File: src/rtl/dmem_sram_bridge.sv
// Memory-stage load/store bridge onto a req/addr_ok/data_ok SRAM-like bus.
// Holds the pipeline until the access completes and keeps load data until advance.
module dmem_sram_bridge (
  input  logic        clk,
  input  logic        reset,
  input  logic        mem_ren,
  input  logic        mem_wen,
  input  logic        mem_excep,
  input  logic [31:0] mem_addr,
  input  logic [1:0]  mem_size,
  input  logic        mem_signed,
  input  logic [31:0] mem_wdata,
  input  logic        advance,
  output logic [31:0] mem_rdata,
  output logic        mem_stall,
  output logic        data_req,
  output logic        data_wr,
  output logic [1:0]  data_size,
  output logic [31:0] data_addr,
  output logic [31:0] data_wdata,
  input  logic        data_addr_ok,
  input  logic        data_data_ok,
  input  logic [31:0] data_rdata
);

  typedef enum logic [1:0] {IDLE, REQ, WAIT, DONE} state_t;

  state_t      state_q, state_d;
  logic [31:0] addr_q, addr_d;
  logic [31:0] wdata_q, wdata_d;
  logic [31:0] rdata_q, rdata_d;
  logic [1:0]  size_q, size_d;
  logic        signed_q, signed_d;
  logic        wr_q, wr_d;
  logic        acc;
  logic        capture;

  function automatic logic [31:0] replicate(input logic [1:0] size, input logic [31:0] w);
    case (size)
      2'd0:    return {4{w[7:0]}};
      2'd1:    return {2{w[15:0]}};
      default: return w;
    endcase
  endfunction

  function automatic logic [31:0] extract(input logic [1:0] size, input logic sgn,
                                          input logic [1:0] lo, input logic [31:0] r);
    logic [7:0]  b;
    logic [15:0] h;
    case (lo)
      2'd0:    b = r[7:0];
      2'd1:    b = r[15:8];
      2'd2:    b = r[23:16];
      default: b = r[31:24];
    endcase
    h = lo[1] ? r[31:16] : r[15:0];
    case (size)
      2'd0:    return {{24{sgn & b[7]}}, b};
      2'd1:    return {{16{sgn & h[15]}}, h};
      default: return r;
    endcase
  endfunction

  assign acc = (mem_ren | mem_wen) & ~mem_excep;

  always_comb begin
    state_d  = state_q;
    addr_d   = addr_q;
    wdata_d  = wdata_q;
    rdata_d  = rdata_q;
    size_d   = size_q;
    signed_d = signed_q;
    wr_d     = wr_q;
    capture  = 1'b0;
    case (state_q)
      IDLE: begin
        if (acc) begin
          addr_d   = mem_addr;
          size_d   = mem_size;
          signed_d = mem_signed;
          wr_d     = mem_wen;
          wdata_d  = replicate(mem_size, mem_wdata);
          state_d  = REQ;
        end
      end
      REQ: begin
        if (data_addr_ok) begin
          if (data_data_ok) begin
            capture = 1'b1;
            state_d = DONE;
          end else begin
            state_d = WAIT;
          end
        end
      end
      WAIT: begin
        if (data_data_ok) begin
          capture = 1'b1;
          state_d = DONE;
        end
      end
      DONE: begin
        if (advance) state_d = IDLE;
      end
      default: state_d = IDLE;
    endcase
    // Stores leave the previous load result untouched.
    if (capture && !wr_q) rdata_d = extract(size_q, signed_q, addr_q[1:0], data_rdata);
  end

  always_ff @(posedge clk) begin
    if (reset) begin
      state_q  <= IDLE;
      addr_q   <= '0;
      wdata_q  <= '0;
      rdata_q  <= '0;
      size_q   <= '0;
      signed_q <= 1'b0;
      wr_q     <= 1'b0;
    end else begin
      state_q  <= state_d;
      addr_q   <= addr_d;
      wdata_q  <= wdata_d;
      rdata_q  <= rdata_d;
      size_q   <= size_d;
      signed_q <= signed_d;
      wr_q     <= wr_d;
    end
  end

  assign mem_rdata  = rdata_q;
  assign mem_stall  = acc & (state_q != DONE);
  assign data_req   = (state_q == REQ);
  assign data_wr    = wr_q;
  assign data_size  = size_q;
  assign data_addr  = addr_q;
  assign data_wdata = wdata_q;

endmodule
File: config.mk
export PLATFORM = asap7
export DESIGN_NAME = dmem_sram_bridge
export DESIGN_NICKNAME = d
export VERILOG_FILES = /design/src/rtl/dmem_sram_bridge.sv
export SDC_FILE = /design/constraint.sdc
export NUM_CORES = 1
export LEC_CHECK = 0
export BUFFER_PORTS_ARGS = -buffer_cell BUFx2_ASAP7_75t_R
export CAP_MARGIN = 20
export CORE_ASPECT_RATIO = 0.7
export CORE_MARGIN = 1
export CORE_UTILIZATION = 40
export CORNER = WC
export CTS_BUF_LIST = BUFx4_ASAP7_75t_R
export CTS_CLUSTER_DIAMETER = 10
export DETAILED_ROUTE_END_ITERATION = 8
export GPL_TIMING_DRIVEN = 0
export PLACE_DENSITY = 0.67
export SLEW_MARGIN = 0
export SYNTH_ARGS = -nofsm -noshare
export SYNTH_HDL_FRONTEND = slang
export SYNTH_SLANG_ARGS = --single-unit
export TNS_END_PERCENT = 10
File: constraint.sdc
# times in ps, capacitances in fF
create_clock -name clk -period 410 [get_ports clk]
set_input_delay 61.5 -clock clk [delete_from_list [all_inputs] [get_ports clk]]
set_output_delay 61.5 -clock clk [all_outputs]
set_load 0.5 [all_outputs]
==> results of run 1 <==
-- cells in the final DEF, fill, tap and decap left out, drive strengths merged --
cell type,synthesis,routed
OR3,16,16
DFFHQN,102,102
INV,106,111
AO221,8,8
AND3,22,22
AND2,30,30
NOR2,3,3
NAND2,10,10
AND5,1,1
AO222,7,7
OR4,1,1
BUF,104,329
OA21,36,36
AOI211,2,2
OA211,64,64
AOI221,8,8
AO21,33,33
OAI21,1,1
NAND3,1,1
AND4,18,18
AOI22,7,7
AOI21,2,2
AO22,1,1
OR2,52,52
-- cells by family after synthesis --
kind of cell | after synthesis | share of synthesized area
buf+inv | 210 | 0.165
compound gates | 169 | 0.261
simple gates | 154 | 0.183
flops | 102 | 0.391
-- flip-flops by register name, indices dropped and copies added (netlist names) --
name,count
state_q,2
data_addr,32
signed_q,1
data_wr,1
data_wdata,32
mem_rdata,32
data_size,2
-- metal layers --
layer	up-vias	wire length (um)	GRT usage
M4	120	287	0.0590
M5	0	103	0.0302
M3	436	744	0.150
M6	0	0	0
M2	3225	842	0.232
M1	2525	-	-
M7	-	0	0
-- per-stage QoR --
| step | util | setup TNS [ps] | area [um^2] |
|---|---|---|---|
| 3_5_place_dp | 0.503 | -1160 | 93.6 |
| 6_report | 0.516 | 0 | 96.1 |
| 4_1_cts | 0.514 | 0 | 95.6 |
| 5_1_grt | 0.516 | -59.1 | 96.1 |
| 3_3_place_gp | 0.503 | -1245 | 93.6 |
| 2_1_floorplan | - | 0 | 76.1 |
-- cells in the mapped netlist, types with 8 or more instances --
cell type  count
OA21x2        36
AND4x1        18
AO221x1        8
OR3x1         16
DFFHQNx1     102
INVx1        106
AND3x1        22
AO21x1        33
BUFx2         99
NAND2x1       10
AOI221x1       8
OA211x2       64
OR2x2         52
AND2x2        29
-- where the power goes --
group / internal (mW) / leakage, nW / total, mW / switching [mW]
combinational: 0.0919 / 1010 / 0.162 / 0.0692
sequential: 0.259 / 275 / 0.267 / 0.00722
clock: 0.0383 / 21.8 / 0.113 / 0.0747
-- layout make-up --
| class | instances | area [um^2] | area share |
|---|---|---|---|
| multi-input cells | 323 | 33.9 | 0.353 |
| flip-flops and latches | 102 | 29.7 | 0.310 |
| repair buffers | 215 | 15.7 | 0.163 |
| plain buffers | 104 | 8.21 | 0.0854 |
| inverters | 106 | 4.69 | 0.0489 |
| well taps | 84 | 2.45 | 0.0255 |
| clock buffers | 10 | 1.02 | 0.0106 |
| clock inverters | 5 | 0.365 | 0.00379 |
-- worst max-delay path, stage by stage, from the launching register on --
cell      delay [ps]
DFFHQNx1          95
INVx1             41
AND3x1            57
OA21x2            57
OA211x2           49
BUFx6f            31
BUFx12f           28
OR3x1             23
-- worst paths after layout --
path,depth (start not counted),end,slack (ps)
min,3,mem_rdata[12]$_SDFFE_PP0P_,3
max,7,mem_rdata[29]$_SDFFE_PP0P_,6
max reg2reg,7,mem_rdata[29]$_SDFFE_PP0P_,6
min reg2reg,1,mem_rdata[13]$_SDFFE_PP0P_,89
-- repair_timing --
item / 4_1_cts / 5_1_grt
setup buffers: 4 / 0
hold buffers: 3 / 2
pin swaps: 0 / 7
setup endpoints to repair: 30 / 55
resized for setup: 5 / 13
endpoints found under the hold margin: 3 / 2
==> results.cfg, run 1 <==
[timing]
holdWs_ps = 3.39
fmax_ghz = 2.48
rsz0062_at_grt = true
hold_viol_final = 0
maxSlewHeadroom = 0.469
worst_pin_slew_ps = 170
drv_slew = 0
setup_slack_ps = 6.04
post-route-period-util = 0.985
skew_ps = 5.99
final-setup-viol-count = 0
period_needed_ps = 404

[pwr]
power_mw = 0.542
p_per_area_nw_per_um2 = 5640
vdd_drop_max_mv = 2.63
p_leak_nw = 1310

[cts]
htree_levels = 3
cts_root_buffer = BUFx4
clkLatencyLatePin_ps = 96
clkTransAtPathRegs_ps = 42
cts_tree = done
clockBufferDepth = 2
cts.sinks = 102
cts_made_buffers = 9

[place]
hpwl_mm = 1.59
pre_cts_ws_ps = -51.6
dp_cells = 925
portBuffers = 206
gp_congestion = 0.600

[run]
drv_cap = 0

[worst_setup_path]
start_kind = flop
worstPathRequired_ps = 487
endpoint_kind = flop
critPathKind = flop to flop
critPathLaunch = state_q[0]$_SDFFE_PP0P_
path_max_fanout = 10
r2r-start = state_q[0]$_SDFFE_PP0P_
cp.arrival_ps = 481

[drt]
avgViaCountPerCell = 6.64
drc_errors = 0
wl_per_cell_um = 2.08
routed-via-count = 6306
detail-route-antenna-nets = 0
drtIter0Drc = 150
first_pass_iters = 4
routed_wl_mm = 1.98

[die]
dieArea_um2 = 250
die_x_um = 18.5
die_y_um = 13.5
ios = 208
initial_core_util = 0.409
core_area_um2 = 186
rows = 42

[layout]
stdcell_count = 949
nets = 968
drive_gt1_frac = 0.609
n_antenna_cell = 0
syn2layout_area_growth_pct = 26.2
nFillCells = 1074

[synth]
ys_seq_elements = 102
synth.distinct_cells = 28
ys_top_cells_by_area = DFFHQNx1, OA211x2, BUFx2
netlist_instances = 635
yosys_most_used_dff = DFFHQNx1
yosysSeqAreaShare = 0.391
ys_warn_count = 1
synth_area_um2 = 76.1
syn_nets = 742
synthArstFlopShare = 0
yosysTopAreaCellShare = 0.391
yosys.area.top_type = DFFHQNx1
syn_avg_cell_area_um2 = 0.120

[global_routing]
overflow = 0
track_usage = 0.0950
grt_pass1_vias = 5808
grt_pass1_wl_mm = 2.99
grt_max_degree = 16

[hold_path]
worstHoldStart = data_rdata[12]
hp-class = input port to flop

[status]
status = finished clean
(Power assumes the default switching activity.)
==> inputs of run 2 (changes only) <==
--- a/config.mk
+++ b/config.mk
@@ -5,17 +5,16 @@
 export SDC_FILE = /design/constraint.sdc
 export NUM_CORES = 1
 export LEC_CHECK = 0
+export ABC_AREA = 1
 export BUFFER_PORTS_ARGS = -buffer_cell BUFx2_ASAP7_75t_R
 export CAP_MARGIN = 20
 export CORE_ASPECT_RATIO = 0.7
 export CORE_MARGIN = 1
 export CORE_UTILIZATION = 40
 export CORNER = WC
-export CTS_BUF_LIST = BUFx4_ASAP7_75t_R
-export CTS_CLUSTER_DIAMETER = 10
 export DETAILED_ROUTE_END_ITERATION = 8
 export GPL_TIMING_DRIVEN = 0
-export PLACE_DENSITY = 0.67
+export PLACE_DENSITY = 0.66
 export SLEW_MARGIN = 0
 export SYNTH_ARGS = -nofsm -noshare
 export SYNTH_HDL_FRONTEND = slang
==> results.cfg, run 2 <==
[worst_setup_path]
r2r-start = data_size[1]$_SDFFE_PP0P_
crit_top_cell = NAND2x1
crit_buf_inv = 2
slowest_delay_ps = 102
critPathKind = flop to flop
reg2reg_to = mem_rdata[30]$_SDFFE_PP0P_
path_max_fanout = 10
cpMaxStageDelayCell = DFFHQNx1
reg2reg_setup_slack_ps = 11
cp.arrival_ps = 476
path_cells = BUFx3 > AND3x1 > NAND2x1 > NAND2x1 > OAI21x1 > BUFx6f > AOI21x1
endpoint_kind = flop
worst-path-stages = 7
ff2ff_path_depth = 7
crit_family = buffers and inverters
start_kind = flop
worstPathRequired_ps = 487

[hold_path]
hold_end = data_wdata[28]$_SDFFE_PP0P_
worstHoldStart = mem_wdata[28]
min_path_cells = 3
hp-class = input port to flop

[global_routing]
track_usage = 0.0955
grt_max_degree = 18
grt_pass1_vias = 6277
overflow = 0
grt_pass1_wl_mm = 3.13

[synth]
synthAdderAreaFrac = 0
syn_nets = 763
synthArstFlopShare = 0
synth.most_common_cell = INVx1
yosys_most_used_dff = DFFHQNx1
synth-compound-area-share = 0.361
synth_comb_area_leader = compound AO/OA/AOI/OAI gates
synthSimpleGateAreaFrac = 0.138
ys_warn_count = 1
netlist_instances = 656
ys_top_cells_by_area = DFFHQNx1, OA21x2, AOI21x1
synthTopCellsByCount = INVx1, OA21x2, DFFHQNx1
synth_area_um2 = 78.5
synthXorXnorAreaFrac = 0.00204
yosysTopAreaCellShare = 0.379
synth.distinct_cells = 28
yosysSeqAreaShare = 0.379
yosys.area.top_type = DFFHQNx1
syn_avg_cell_area_um2 = 0.120
ys_seq_elements = 102

[drt]
routed_wl_mm = 2.03
wl_per_cell_um = 1.99
detail-route-antenna-nets = 0
routed-via-count = 6507
avgViaCountPerCell = 6.37
drc_errors = 0
drtIter0Drc = 100
first_pass_iters = 3

[timing]
drv_slew = 0
post-route-period-util = 0.972
final-setup-viol-count = 0
worst_pin_slew_ps = 156
fmax_ghz = 2.51
maxSlewHeadroom = 0.513
setup_slack_ps = 11.3
rsz0062_at_grt = true
skew_ps = 7.02
hold_viol_final = 0
period_needed_ps = 399

[layout]
mostFrequentLayoutCells = BUFx2, INVx1, OA21x2, DFFHQNx1, AO21x1
syn2layout_area_growth_pct = 30.4
final_core_util = 0.529
final_common_cell = BUFx2
n_antenna_cell = 0
nets = 1037
drive_gt1_frac = 0.511

[place]
portBuffers = 206
pre_cts_ws_ps = 0.998
hpwl_mm = 1.60
gp_congestion = 0.571

[cts]
cts_root_buffer = BUFx4
clockBufferDepth = 2
clkLatencyLatePin_ps = 98
cts_tree = done
cts_made_buffers = 9
htree_levels = 3
clkTransAtPathRegs_ps = 46
cts.sinks = 102

[status]
status = finished clean

[run]
drv_cap = 0

[pwr]
p_per_area_nw_per_um2 = 8030
vdd_drop_max_mv = 3.91
p_leak_nw = 1330

[die]
dieArea_um2 = 257
core_area_um2 = 194
rows = 43
die_x_um = 18.7
initial_core_util = 0.405
ios = 208
die_y_um = 13.7
-- run 2: changes by cell type after synthesis, sizes merged, moves of 20 or more --
| cell | change |
|---|---|
| AO21 | +30 |
| AOI21 | +59 |
| BUF | -63 |
| INV | +27 |
| NAND2 | +22 |
| NOR2 | +20 |
| OA21 | +84 |
| OA211 | -64 |
| OR2 | -50 |
-- run 2: layout make-up --
| cell class | instances | area [um^2] |
|---|---|---|
| Sequential cell | 102 | 29.7 |
| Fill cell | 1074 | 91.3 |
| Timing Repair Buffer | 263 | 19.2 |
| Inverter | 133 | 5.96 |
| Buffer | 41 | 3.54 |
| Tap cell | 86 | 2.51 |
| Clock inverter | 4 | 0.642 |
| Multi-Input combinational cell | 380 | 39.3 |
| Clock buffer | 12 | 1.55 |
-- run 2: what timing repair did --
action	CTS	global route
hold endpoints to repair	53	1
resized for setup	0	2
setup endpoints to repair	10	13
setup buffers	1	0
pin swaps	0	0
hold buffers	55	1
-- run 2: how the worst max path moves through the flow --
stage                                    from                    endpoint  slack (ps)
finish              data_size[1]$_SDFFE_PP0P_  mem_rdata[30]$_SDFFE_PP0P_          11
global route        data_addr[1]$_SDFFE_PP0P_   mem_rdata[3]$_SDFFE_PP0P_          -4
CTS                 data_size[1]$_SDFFE_PP0P_                data_size[1]           2
detailed placement  data_size[1]$_SDFFE_PP0P_  mem_rdata[30]$_SDFFE_PP0P_           1
global placement    data_size[1]$_SDFFE_PP0P_  mem_rdata[22]$_SDFFE_PP0P_           2
floorplan           data_size[1]$_SDFFE_PP0P_  mem_rdata[21]$_SDFFE_PP0P_          48
-- run 2: layer usage --
layer  wire, um  GRT usage  share of wire
M7            0          0              0
M6            0          0              0
M5           99     0.0304          0.049
M4          292     0.0552           0.14
M3          796      0.156           0.39
M2          840      0.233           0.41
-- run 2: cell families after synthesis --
group | after synthesis
simple gates | 112
compound gates | 267
xor+xnor | 1
buf+inv | 174
flops | 102
-- run 2: where the power goes --
part	switching [mW]	internal (mW)	total, mW
clock network	0.0831	0.0611	0.144
logic	0.168	0.175	0.343
registers	0.0219	0.312	0.335
-- run 2: worst reg2reg max path, delay by kind of cell (launching register included) --
| kind | cells | stage delay, ps |
|---|---|---|
| AOI/OAI and AO/OA | 2 | 79 |
| buffers and inverters | 2 | 105 |
| DFF | 1 | 102 |
| and+or+nand+nor | 3 | 92 |
-- run 2: through the flow --
| step | total power [mW] | TNS (ps) | hold WS, ps | instances | area [um^2] |
|---|---|---|---|---|---|
| detailed placement | 0.682 | 0 | 85.5 | 948 | 96.1 |
| global route | 0.855 | -7.93 | 2.94 | 1021 | 102 |
| finish | 0.822 | 0 | 8.86 | 1021 | 102 |
| floorplan | 0.586 | 0 | 74.0 | 656 | 78.5 |
| global placement | 0.681 | 0 | 85.9 | 948 | 96.1 |
| CTS | 0.827 | 0 | 0.491 | 1020 | 102 |
